## config.mk

```make
export PLATFORM = asap7
export DESIGN_NAME = machine_timer
export DESIGN_NICKNAME = d
export VERILOG_FILES = /design/src/rtl/mtimer_pkg.sv /design/src/rtl/mtimer_prescaler.sv /design/src/rtl/machine_timer.sv
export SDC_FILE = /design/constraint.sdc
export NUM_CORES = 1
export LEC_CHECK = 0
export BUFFER_PORTS_ARGS = -buffer_cell BUFx2_ASAP7_75t_R
export CORE_MARGIN = 1
export CORE_UTILIZATION = 38
export CORNER = BC
export CTS_CLUSTER_DIAMETER = 30
export DETAILED_ROUTE_END_ITERATION = 12
export HOLD_SLACK_MARGIN = 10.0
export PLACE_DENSITY = 0.62
export SLEW_MARGIN = 20
export SYNTH_ARGS = -nofsm -noshare
export SYNTH_HDL_FRONTEND = slang
export SYNTH_SLANG_ARGS = --single-unit
```

## constraint.sdc

```tcl
# times in ps, capacitances in fF
create_clock -name clk -period 430 [get_ports clk]
set_input_delay 43 -clock clk [delete_from_list [all_inputs] [get_ports clk]]
set_output_delay 43 -clock clk [all_outputs]
set_load 0.5 [all_outputs]
```

## src/rtl/mtimer_pkg.sv

```systemverilog
// Shared definitions for the RISC-V machine timer: register offsets,
// CTRL bit layout and 64-bit reset constants.
package mtimer_pkg;

    // Word offset on the load/store port (byte address bits [4:2]).
    typedef logic [2:0] reg_addr_t;

    localparam reg_addr_t MTIME_LO    = 3'd0;
    localparam reg_addr_t MTIME_HI    = 3'd1;
    localparam reg_addr_t MTIMECMP_LO = 3'd2;
    localparam reg_addr_t MTIMECMP_HI = 3'd3;
    localparam reg_addr_t MTIMER_CTRL = 3'd4;

    // CTRL register layout: only the run bit exists.
    localparam int CTRL_RUN_BIT = 0;

    // 64-bit reset constants.
    localparam logic [63:0] MTIME_RST            = 64'h0000_0000_0000_0000;
    localparam logic [63:0] MTIMECMP_RST_DEFAULT = 64'hFFFF_FFFF_FFFF_FFFF;

    // Read-back image of CTRL: run in its bit position, all other bits zero.
    function automatic logic [31:0] ctrl_word(input logic run);
        logic [31:0] w;
        w = 32'h0;
        w[CTRL_RUN_BIT] = run;
        return w;
    endfunction

endpackage

```

## src/rtl/mtimer_prescaler.sv

```systemverilog
// Prescaler for the machine timer: divides the core clock by PRESCALE and
// emits a one-cycle tick each time mtime should advance. The counter holds
// while run is low and is cleared by clr (a CTRL write).
module mtimer_prescaler #(
    parameter int unsigned PRESCALE = 4
) (
    input  logic clk,
    input  logic rst,
    input  logic run,
    input  logic clr,
    output logic tick
);

    // PRESCALE=1 still needs a one-bit counter; it simply never leaves 0.
    localparam int CW = (PRESCALE > 1) ? $clog2(PRESCALE) : 1;
    localparam logic [CW-1:0] LAST = CW'(PRESCALE - 1);
    localparam logic [CW-1:0] ONE  = CW'(1);

    logic [CW-1:0] cnt;

    // Tick is combinational on the current count so mtime advances on the
    // same edge the counter wraps.
    assign tick = run && (cnt == LAST);

    // Count 0..PRESCALE-1 while running; hold when stopped; clear on CTRL write.
    always_ff @(posedge clk) begin
        // NOTE: state registers use non-blocking assignments so every flop
        // samples pre-edge values regardless of block ordering.
        if (rst) begin
            cnt <= '0;
        end else if (clr) begin
            cnt <= '0;
        end else if (run) begin
            if (cnt == LAST) begin
                cnt <= '0;
            end else begin
                cnt <= cnt + ONE;
            end
        end
    end

endmodule

```

## src/rtl/machine_timer.sv

```systemverilog
// Memory-mapped RISC-V machine timer (mtime / mtimecmp) with a word-wide
// load/store port and a registered active-low timer interrupt ti feeding the
// CSR block (mip[7]).
// Optional build macro MTIMER_SNAPSHOT_EN: a read of mtime lo latches mtime hi
// into a shadow, and reads of mtime hi return that shadow for an atomic
// lo-then-hi 64-bit read.
module machine_timer
    import mtimer_pkg::*;
#(
    parameter int unsigned PRESCALE     = 4,
    parameter logic [63:0] MTIMECMP_RST = MTIMECMP_RST_DEFAULT
) (
    input  logic        clk,
    input  logic        rst,
    input  logic        en,
    input  logic        wen,
    input  logic        ren,
    input  logic [2:0]  addr,
    input  logic [31:0] wdata,
    output logic [31:0] rdata,
    output logic        ti
);

    logic [63:0] mtime;
    logic [63:0] mtimecmp;
    logic        run;
    logic        tick;
    logic        wr;
    logic        rd;
    logic [31:0] rd_word;

    assign wr = en && wen;
    assign rd = en && ren;

    mtimer_prescaler #(
        .PRESCALE (PRESCALE)
    ) u_prescaler (
        .clk  (clk),
        .rst  (rst),
        .run  (run),
        .clr  (wr && (addr == MTIMER_CTRL)),
        .tick (tick)
    );

    // CTRL.run: written from wdata bit 0, other bits discarded.
    always_ff @(posedge clk) begin
        if (rst) begin
            run <= 1'b0;
        end else if (wr && (addr == MTIMER_CTRL)) begin
            run <= wdata[CTRL_RUN_BIT];
        end
    end

    // mtime: a software write to either half wins over the tick increment,
    // so the whole 64-bit value skips the increment in that cycle.
    always_ff @(posedge clk) begin
        if (rst) begin
            mtime <= MTIME_RST;
        end else if (wr && (addr == MTIME_LO)) begin
            mtime[31:0] <= wdata;
        end else if (wr && (addr == MTIME_HI)) begin
            mtime[63:32] <= wdata;
        end else if (tick) begin
            mtime <= mtime + 64'd1;
        end
    end

    // mtimecmp: halves written independently; software orders the writes.
    always_ff @(posedge clk) begin
        if (rst) begin
            mtimecmp <= MTIMECMP_RST;
        end else if (wr && (addr == MTIMECMP_LO)) begin
            mtimecmp[31:0] <= wdata;
        end else if (wr && (addr == MTIMECMP_HI)) begin
            mtimecmp[63:32] <= wdata;
        end
    end

    // Level-sensitive interrupt: low while mtime >= mtimecmp, one cycle late.
    always_ff @(posedge clk) begin
        if (rst) begin
            ti <= 1'b1;
        end else begin
            ti <= ~(mtime >= mtimecmp);
        end
    end

`ifdef MTIMER_SNAPSHOT_EN
    logic [31:0] mtime_hi_shadow;

    // Capture mtime hi alongside every mtime lo read.
    always_ff @(posedge clk) begin
        if (rst) begin
            mtime_hi_shadow <= 32'h0;
        end else if (rd && (addr == MTIME_LO)) begin
            mtime_hi_shadow <= mtime[63:32];
        end
    end
`endif

    // Read mux over pre-edge register values, so a same-cycle write to the
    // addressed register is not visible in this read.
    always_comb begin
        // NOTE: default assignment first keeps this block free of latches
        // for any address not covered below.
        rd_word = 32'h0;
        case (addr)
            MTIME_LO:    rd_word = mtime[31:0];
`ifdef MTIMER_SNAPSHOT_EN
            MTIME_HI:    rd_word = mtime_hi_shadow;
`else
            MTIME_HI:    rd_word = mtime[63:32];
`endif
            MTIMECMP_LO: rd_word = mtimecmp[31:0];
            MTIMECMP_HI: rd_word = mtimecmp[63:32];
            MTIMER_CTRL: rd_word = ctrl_word(run);
            default:     rd_word = 32'h0;
        endcase
    end

    // Registered read data, held until the next read.
    always_ff @(posedge clk) begin
        if (rst) begin
            rdata <= 32'h0;
        end else if (rd) begin
            rdata <= rd_word;
        end
    end

endmodule

```

Word level (Yosys, flattened, before mapping)

Cells that the tools add are included.

Bits in registers: 164
Output and inout bits: 33
Logic and storage cells: 41

Add/sub/neg operators: 2
Order comparisons: 1
Eq/ne operators: 6
Mux-type cells: 6
Bitwise logic cells: 3
Reduce and logical (&&, ||, !) cells: 15

Operator list:

| operator              | count |
|---|---|
| $pmux 32 s5           | 1 |
| $mux 32               | 3 |
| $add 64x1->64 const B | 1 |
| $ge 64x64->1          | 1 |
| $mux 64               | 1 |
| $logic_and 1x1->1     | 8 |
| $eq 3x2->1 const B    | 2 |
| $reduce_and 2->1      | 3 |
| $reduce_bool 2->1     | 2 |
| $eq 3x1->1 const B    | 1 |
| $eq 3x3->1 const B    | 1 |
| $logic_not 3->1       | 1 |
| $not 1->1             | 3 |
| $add 2x1->2 const B   | 1 |
| $eq 2x2->1 const B    | 1 |
| $mux 2                | 1 |
| $ne 2x2->1 const B    | 1 |
| $reduce_or 2->1       | 1 |

Longest topological paths before layout

Gate-level depths: netlist (run 1).

Depth after elaboration: 5
Mapped depth: 12
Gate-level depth less buffers: 8

Hierarchy

A second synthesis (run 1) with hierarchy kept.

Cell total of the unflattened synthesis: 1336
Area, all modules: 161.328 um^2

Modules (own cells, without submodules):

| module           | times used | cells each | area each (um^2) | seq. area each (um^2) |
|---|---|---|---|---|
| machine_timer    | 1          | 1325       | 159.607          | 47.239 |
| mtimer_prescaler | 1          | 11         | 1.720            | 0.583 |

Least setup slack after synthesis (run 1)

Ideal clock, no wire load.

Kind: reg2reg
Start point: register mtime[35]
End point: register mtime[63]
Library setup time: 10.1 ps
Arrival: 290.9 ps
Path slack: 129.0 ps
Cell stages (with the launch flop): 12
Path buffers: 3
Period minus slack after synthesis: 301.0 ps
Cells stage by stage: DFFHQNx1 -> BUFx6f -> OR5x1 -> BUFx3 -> OR4x1 -> OR4x1 -> OR3x1 -> BUFx6f -> OR4x1 -> OR4x1 -> OA21x2 -> OA211x2

Longest elaborated chain between the ends: 3

RTL lines:

| item                     | line                | RTL |
|---|---|---|
| start: declaration       | machine_timer.sv:24 | `logic [63:0] mtime;` |
| start signal: assignment | machine_timer.sv:62 | `mtime[63:32] <= wdata;` |
| start signal: assignment | machine_timer.sv:64 | `mtime <= mtime + 64'd1;` |
| $add 64x1->64            | machine_timer.sv:64 |  |
| $mux 64                  | machine_timer.sv:63 | `end else if (tick) begin` |
| $mux 32                  | machine_timer.sv:61 | `end else if (wr && (addr == MTIME_HI)) begin` |

No other way between the ends. The select of a mux whose other input is x is not followed.
A chain may end at the register's enable or synchronous reset.

Final worst setup path (run 1)

Start point: register mtime[0]
End point: register mtime[63]

Same word-level chain as after synthesis.

==> out/results.ini, run 1 <==
[global_route]
grt_max_degree=102
gr-total-overflow=0
grt_pass1_vias=11300
grt_pass1_wl_microns=6650
grtUsageTotal_pct=10.5

[placed_design]
dp_hpwl_microns=3170
port_buffers=72
placed_area_sq_um=168
place.gp.congestion=0.599

[layout]
fillCellCount=2162
nets=1443
regArea_sq_um=47.8
area_growth_pct=7.47
fin_area_sq_um=176
multi_input_area_sq_um=103
layout_common_cells=164 x DFFHQNx1, 157 x AO21x1, 132 x NAND2x1
layout_commonest_cell=DFFHQNx1
layout-drive-gt1-share_pct=33.3
antennaDiodeCount=0

[detailed_routing]
antenna_left=0
viasPerCell=8.48
first_pass_iters=4
detail_route.wirelength_microns=4530
vias=13300
routedWlPerCell_microns=2.89
drt_iter0_markers=371
post-route-drc-count=0

[setup_path]
cp_cell_sequence=OR5x1, OR4x1, OR4x1, OR3x1, OR4x1, OR4x1, OA21x2, OA211x2
crit_path_frequent_cell=OR4x1
cp-start-kind=register
crit_slowest_cell=DFFHQNx1
criticalPathCategory=register to register
crit_fanout=10
crit_required_ps=493
critPathArrivalTime_ps=398
cp-end-kind=register
critPathMaxStageDelay_ps=49

[power_and_ir_drop]
power_frac_clock_pct=45.5
ir_drop_mv=3.17
comb_power_share_pct=11.1
pwr-share-seq_pct=43.4
pwr_density_cell_mw_per_mm2=7900
swShare_pct=24.0
leakagePower_nw=116
p_switching_mw=0.334
p_int_mw=1.06

[logic_synthesis]
yosys.area.top_type_share_pct=29.2
yosysSeqAreaShare_pct=29.2
synth_fp_nets=1405
synth_ff_type=DFFHQNx1
syn_inst=1365
yosysTopAreaCell=DFFHQNx1
synth_seq_cells=164
avgSynthCellArea_sq_um=0.120
synth_area_sq_um=164
async_reset_ff_share_pct=0
synthTopCellsByArea=DFFHQNx1 29%, AO21x1 8.4%, NAND2x1 7.0%, OR3x1 4.9%, OA211x2 4.8%
yosysWarnings=1
synth_cell_types=38

[die]
die_area_sq_um=519
start_util_pct=38.5
fp.dieH_microns=22.8
core_area_sq_um=426
die_w_microns=22.8
ioPinCount=73
rows=76

[clocking]
clockBufferDepth=2
cts-buffers-inserted=17
clock_latency_ps=66
clk_pin_slew_worst_paths_ps=13
cts_sinks=164
root_buffer=BUFx4
tritoncts=built
htreeDepth=4

[timing]
relSlewSlack_pct=21.6
fin_skew_ps=4.36
rsz0062_at_grt=false
hold_viol=0
period_share_pct=77.9
fin_setup_tns_ps=0
worstMarginPinSlew_ps=251
slew_violations=0
layout_min_cycle_time_ps=335
fmax_ghz=2.99
setup_viol=0

[worst_hold_path]
hold_class=input port to register

[outcome]
status=finished clean

[flow_run]
maxCapViolCount=0

-- path summary, 6_finish.rpt --
check	from	to	slack, ps	cells after the start
max	mtime[0]	mtime[63]	95	8
min	wdata[26]	mtimecmp[26]	13	3
max reg2reg	mtime[0]	mtime[63]	95	8
min reg2reg	rdata[7]	rdata[7]	40	1
-- power by group through the flow --
stage          combinational, mW  sequential, mW  clock (mW)
2_1_floorplan              0.109           0.620           0
3_3_place_gp               0.147           0.623           0
3_5_place_dp               0.147           0.623           0
4_1_cts                    0.153           0.604       0.636
5_1_grt                    0.161           0.604       0.656
6_report                   0.154           0.604       0.634
-- per-stage QoR --
stage	power (mW)	cells	util, %	setup WS, ps	hold WS, ps
2_1_floorplan	0.730	1365	-	129	39.0
3_3_place_gp	0.770	1504	39.4	97.8	40.4
3_5_place_dp	0.770	1504	39.4	96.0	40.1
4_1_cts	1.39	1562	41.4	99.0	10.1
5_1_grt	1.42	1566	41.4	88.6	10.8
6_report	1.39	1566	41.4	95.2	13.1
-- what timing repair did --
action,4_1_cts,5_1_grt
hold buffers,28,4
gates resized for setup,0,0
setup buffers,0,0
hold endpoints to repair,36,4
-- Yosys cell counts (6+ instances only) --
library cell  instances
AND5x1                6
OAI22x1              16
AOI211x1             15
AO21x1              157
OA222x2               8
NAND2x1             132
OR3x1                91
AOI21x1              27
AND4x1               10
OR5x1                10
BUFx2               100
AO221x1              11
XNOR2x2              37
AND2x2               46
OA211x2              68
DFFHQNx1            164
XOR2x2                6
OR4x1                37
OR2x2                63
OA21x2               45
AO22x1               33
OA22x2               21
AO32x1               11
NOR2x1               21
INVx1               122
AND3x1               33
OAI21x1              36
AOI22x1               7
MAJx2                10
-- critical path: cells and delay by family (launching register included) --
| kind | cells | cell delay, ps |
|---|---|---|
| flops | 1 | 49 |
| compound gates | 2 | 35 |
| simple gates | 6 | 242 |
-- layer usage --
layer  GRT usage (%)  part of all wire, %  routed length [microns]
M6                 0                    0                        0
M2              26.4                   40                     1830
M4              2.97                   11                      521
M5              1.56                  1.3                       58
M7                 0                    0                        0
M3              20.1                   47                     2120
-- state kept, by name, summed over array words and instances (netlist names) --
register / count
mtimecmp: 64
u_prescaler.cnt: 2
rdata: 32
mtime: 64
ti: 1
run: 1
-- final cells by class --
class | instances | area share [%]
Multi-Input combinational cell | 971 | 58.2
Clock inverter | 3 | 0.124
Inverter | 122 | 3.03
Sequential cell | 164 | 27.1
Clock buffer | 27 | 3.40
Tap cell | 152 | 2.51
Timing Repair Buffer | 127 | 5.58
-- cell families after synthesis --
family	Yosys count	share of synthesized area (%)
AND/OR/NAND/NOR	453	25.0
buffers and inverters	230	8.28
flip-flops	164	29.2
adder cells (fa/ha/maj)	10	0.800
XOR/XNOR	43	4.20
AO/OA/AOI/OAI	465	32.5
(Power assumes the default switching activity.)
==> run 2: changes to the inputs <==
--- a/config.mk
+++ b/config.mk
@@ -12,7 +12,7 @@
 export CTS_CLUSTER_DIAMETER = 30
 export DETAILED_ROUTE_END_ITERATION = 12
 export HOLD_SLACK_MARGIN = 10.0
-export PLACE_DENSITY = 0.62
+export PLACE_DENSITY = 0.64
 export SLEW_MARGIN = 20
 export SYNTH_ARGS = -nofsm -noshare
 export SYNTH_HDL_FRONTEND = slang
==> constraint.sdc (replaced) <==
# times in ps, capacitances in fF
create_clock -name clk -period 280 [get_ports clk]
set_input_delay 28 -clock clk [delete_from_list [all_inputs] [get_ports clk]]
set_output_delay 28 -clock clk [all_outputs]
set_load 0.5 [all_outputs]
==> run 2 against run 1 <==
The flow now finishes with violations (setup timing). Sequential share of layout area is 1.6 points lower. Sequential power up 53%. Combinational power up 70%. First-iteration DRC count down 5.1%. Flip-flop and latch count is the same. Clock power grew 47%. Cell count increased by 8.4%. Count of clock-buffer cells in the layout down 2. Setup slack worse by 100 ps. Non-clock buffer count increased by 130. Critical path type unchanged.
==> out/results.ini, run 2 (synthesis gave the netlist of run 1 again) <==
[outcome]
status=finished with violations  ; was finished clean
violations=setup timing

[detailed_routing]
vias=14000  ; was 13300
post-route-drc-count=0  ; unchanged
routedWlPerCell_microns=2.81  ; was 2.89 microns
detail_route.wirelength_microns=4770  ; was 4530 microns
first_pass_iters=4  ; unchanged
drt_iter0_markers=352  ; was 371
viasPerCell=8.24  ; was 8.48
antenna_left=0  ; unchanged

[setup_path]
crit_slowest_cell=OR5x1  ; was DFFHQNx1
criticalPathCategory=register to register  ; unchanged
critPathMaxStageDelay_ps=39  ; was 49 ps
cp_cell_sequence=OR5x1, BUFx3, OR3x1, OR5x1, OR3x1, OR3x1, OR5x1, NAND3x1, AND4x1  ; was OR5x1, OR4x1, OR4x1, OR3x1, OR4x1, OR4x1, OA21x2, OA211x2
cp-end-kind=register  ; unchanged
critPathArrivalTime_ps=339  ; was 398 ps
cp-start-kind=register  ; unchanged
crit_fanout=3  ; was 10
crit_required_ps=335  ; was 493 ps

[clocking]
clockBufferDepth=2  ; unchanged
cts_sinks=164  ; unchanged
htreeDepth=4  ; unchanged
clk_pin_slew_worst_paths_ps=15  ; was 13 ps
clock_latency_ps=66  ; about the same
cts-buffers-inserted=17  ; unchanged
tritoncts=built  ; unchanged
root_buffer=BUFx4  ; unchanged

[layout]
layout-drive-gt1-share_pct=39.2  ; was 33.3%
layout_commonest_cell=DFFHQNx1  ; unchanged
layout_common_cells=164 x DFFHQNx1, 157 x AO21x1, 150 x BUFx2  ; was 164 x DFFHQNx1, 157 x AO21x1, 132 x NAND2x1
antennaDiodeCount=0  ; unchanged
fillCellCount=2166  ; was 2162
regArea_sq_um=47.8  ; unchanged
nets=1573  ; was 1443
reg.largest.list=mtime: 64 flops, mtimecmp: 64 flops, rdata: 32 flops  ; unchanged
area_growth_pct=14.4  ; was 7.47%
multi_input_area_sq_um=103  ; about the same
post-route-util_pct=44.1  ; was 41.4%

[power_and_ir_drop]
pwr_density_cell_mw_per_mm2=11300  ; was 7900 mW/mm^2
ir_drop_mv=6.07  ; was 3.17 mV
leakagePower_nw=131  ; was 116 nW

[die]
rows=76  ; unchanged
die_area_sq_um=519  ; unchanged
die_w_microns=22.8  ; unchanged
start_util_pct=38.5  ; unchanged
fp.dieH_microns=22.8  ; unchanged
ioPinCount=73  ; unchanged
core_area_sq_um=426  ; unchanged

[global_route]
grt_max_degree=68  ; was 102
grtUsageTotal_pct=11.0  ; was 10.5%
grt_pass1_vias=12300  ; was 11300
grt_pass1_wl_microns=7070  ; was 6650 microns
gr-total-overflow=0  ; unchanged

[timing]
rsz0062_at_grt=true  ; was false
hold_slack_ps=11.6  ; was 13.1 ps
period_share_pct=102  ; was 77.9%
fin_skew_ps=5.12  ; was 4.36 ps
layout_min_cycle_time_ps=285  ; was 335 ps
worstMarginPinSlew_ps=131  ; was 251 ps
relSlewSlack_pct=59.0  ; was 21.6%
fmax_ghz=3.51  ; was 2.99 GHz
slew_violations=0  ; unchanged
hold_viol=0  ; unchanged
fin_ws_ps=-4.72  ; was 95.2 ps
setup_viol=1  ; was 0

[placed_design]
place.gp.congestion=0.611  ; was 0.599
port_buffers=72  ; unchanged
dp_hpwl_microns=3380  ; was 3170 microns

[worst_hold_path]
hold_class=input port to register  ; unchanged

[flow_run]
maxCapViolCount=0  ; unchanged

run 2: cell types whose count changed in the layout (fill, tap and decap cells not counted), sizes merged:
cell,change
BUF,+128
INV,+2
CKINVDC,+1
run 2: repair_timing:
action                                 4_1_cts  5_1_grt
gates resized for setup                      2        6
pin swaps                                   10        8
gates cloned                                 0        0
setup endpoints to repair                    8        9
endpoints found under the hold margin      123        2
hold buffers                                75        2
setup buffers                                4        1
run 2: layout make-up:
class / instances / area share [%]
multi-input combinational: 971 / 54.7
sequential: 164 / 25.5
timing repair buffer: 257 / 11.3
clock buffer: 25 / 2.86
inverter: 122 / 2.85
tap: 152 / 2.36
clock inverter: 6 / 0.420
run 2: worst max-delay path: cells and delay by family (launching register included):
kind	cells	cell delay [ps]
and+or+nand+nor	8	217
DFF	1	39
buffers and inverters	1	17
run 2: worst paths after layout:
check,from,to,slack [ps],cells past startpoint
setup / recovery,mtime[31],mtime[52],-5,9
hold reg to reg,rdata[22],rdata[22],40,1
hold / removal,wdata[5],mtimecmp[5],12,4
setup reg to reg,mtime[31],mtime[52],-5,9
run 2: where the power goes:
group	internal [mW]	switching, mW	total (mW)
combinational	0.118	0.144	0.262
sequential	0.907	0.0167	0.924
clock	0.556	0.378	0.934
total	1.58	0.539	2.12
run 2: stage by stage:
step,TNS (ps),total power [mW],cell area [sq um],setup WS [ps],cells
2_1_floorplan,-78.8,1.12,164,-19.4,1365
3_3_place_gp,-73.3,1.19,175,-25.1,1585
3_5_place_dp,-94.4,1.19,175,-26.5,1585
4_1_cts,-2.46,2.12,187,-2.46,1695
5_1_grt,-10.6,2.16,188,-7.56,1697
6_report,-4.72,2.12,188,-4.72,1697
run 2: routing by layer:
metal	global-route usage, %	up-vias	routed length (microns)
M1	-	5207	-
M2	27.1	7743	1880
M3	22.2	974	2300
M4	2.57	54	536
M5	1.57	0	46
M6	0	0	0
M7	0	-	0
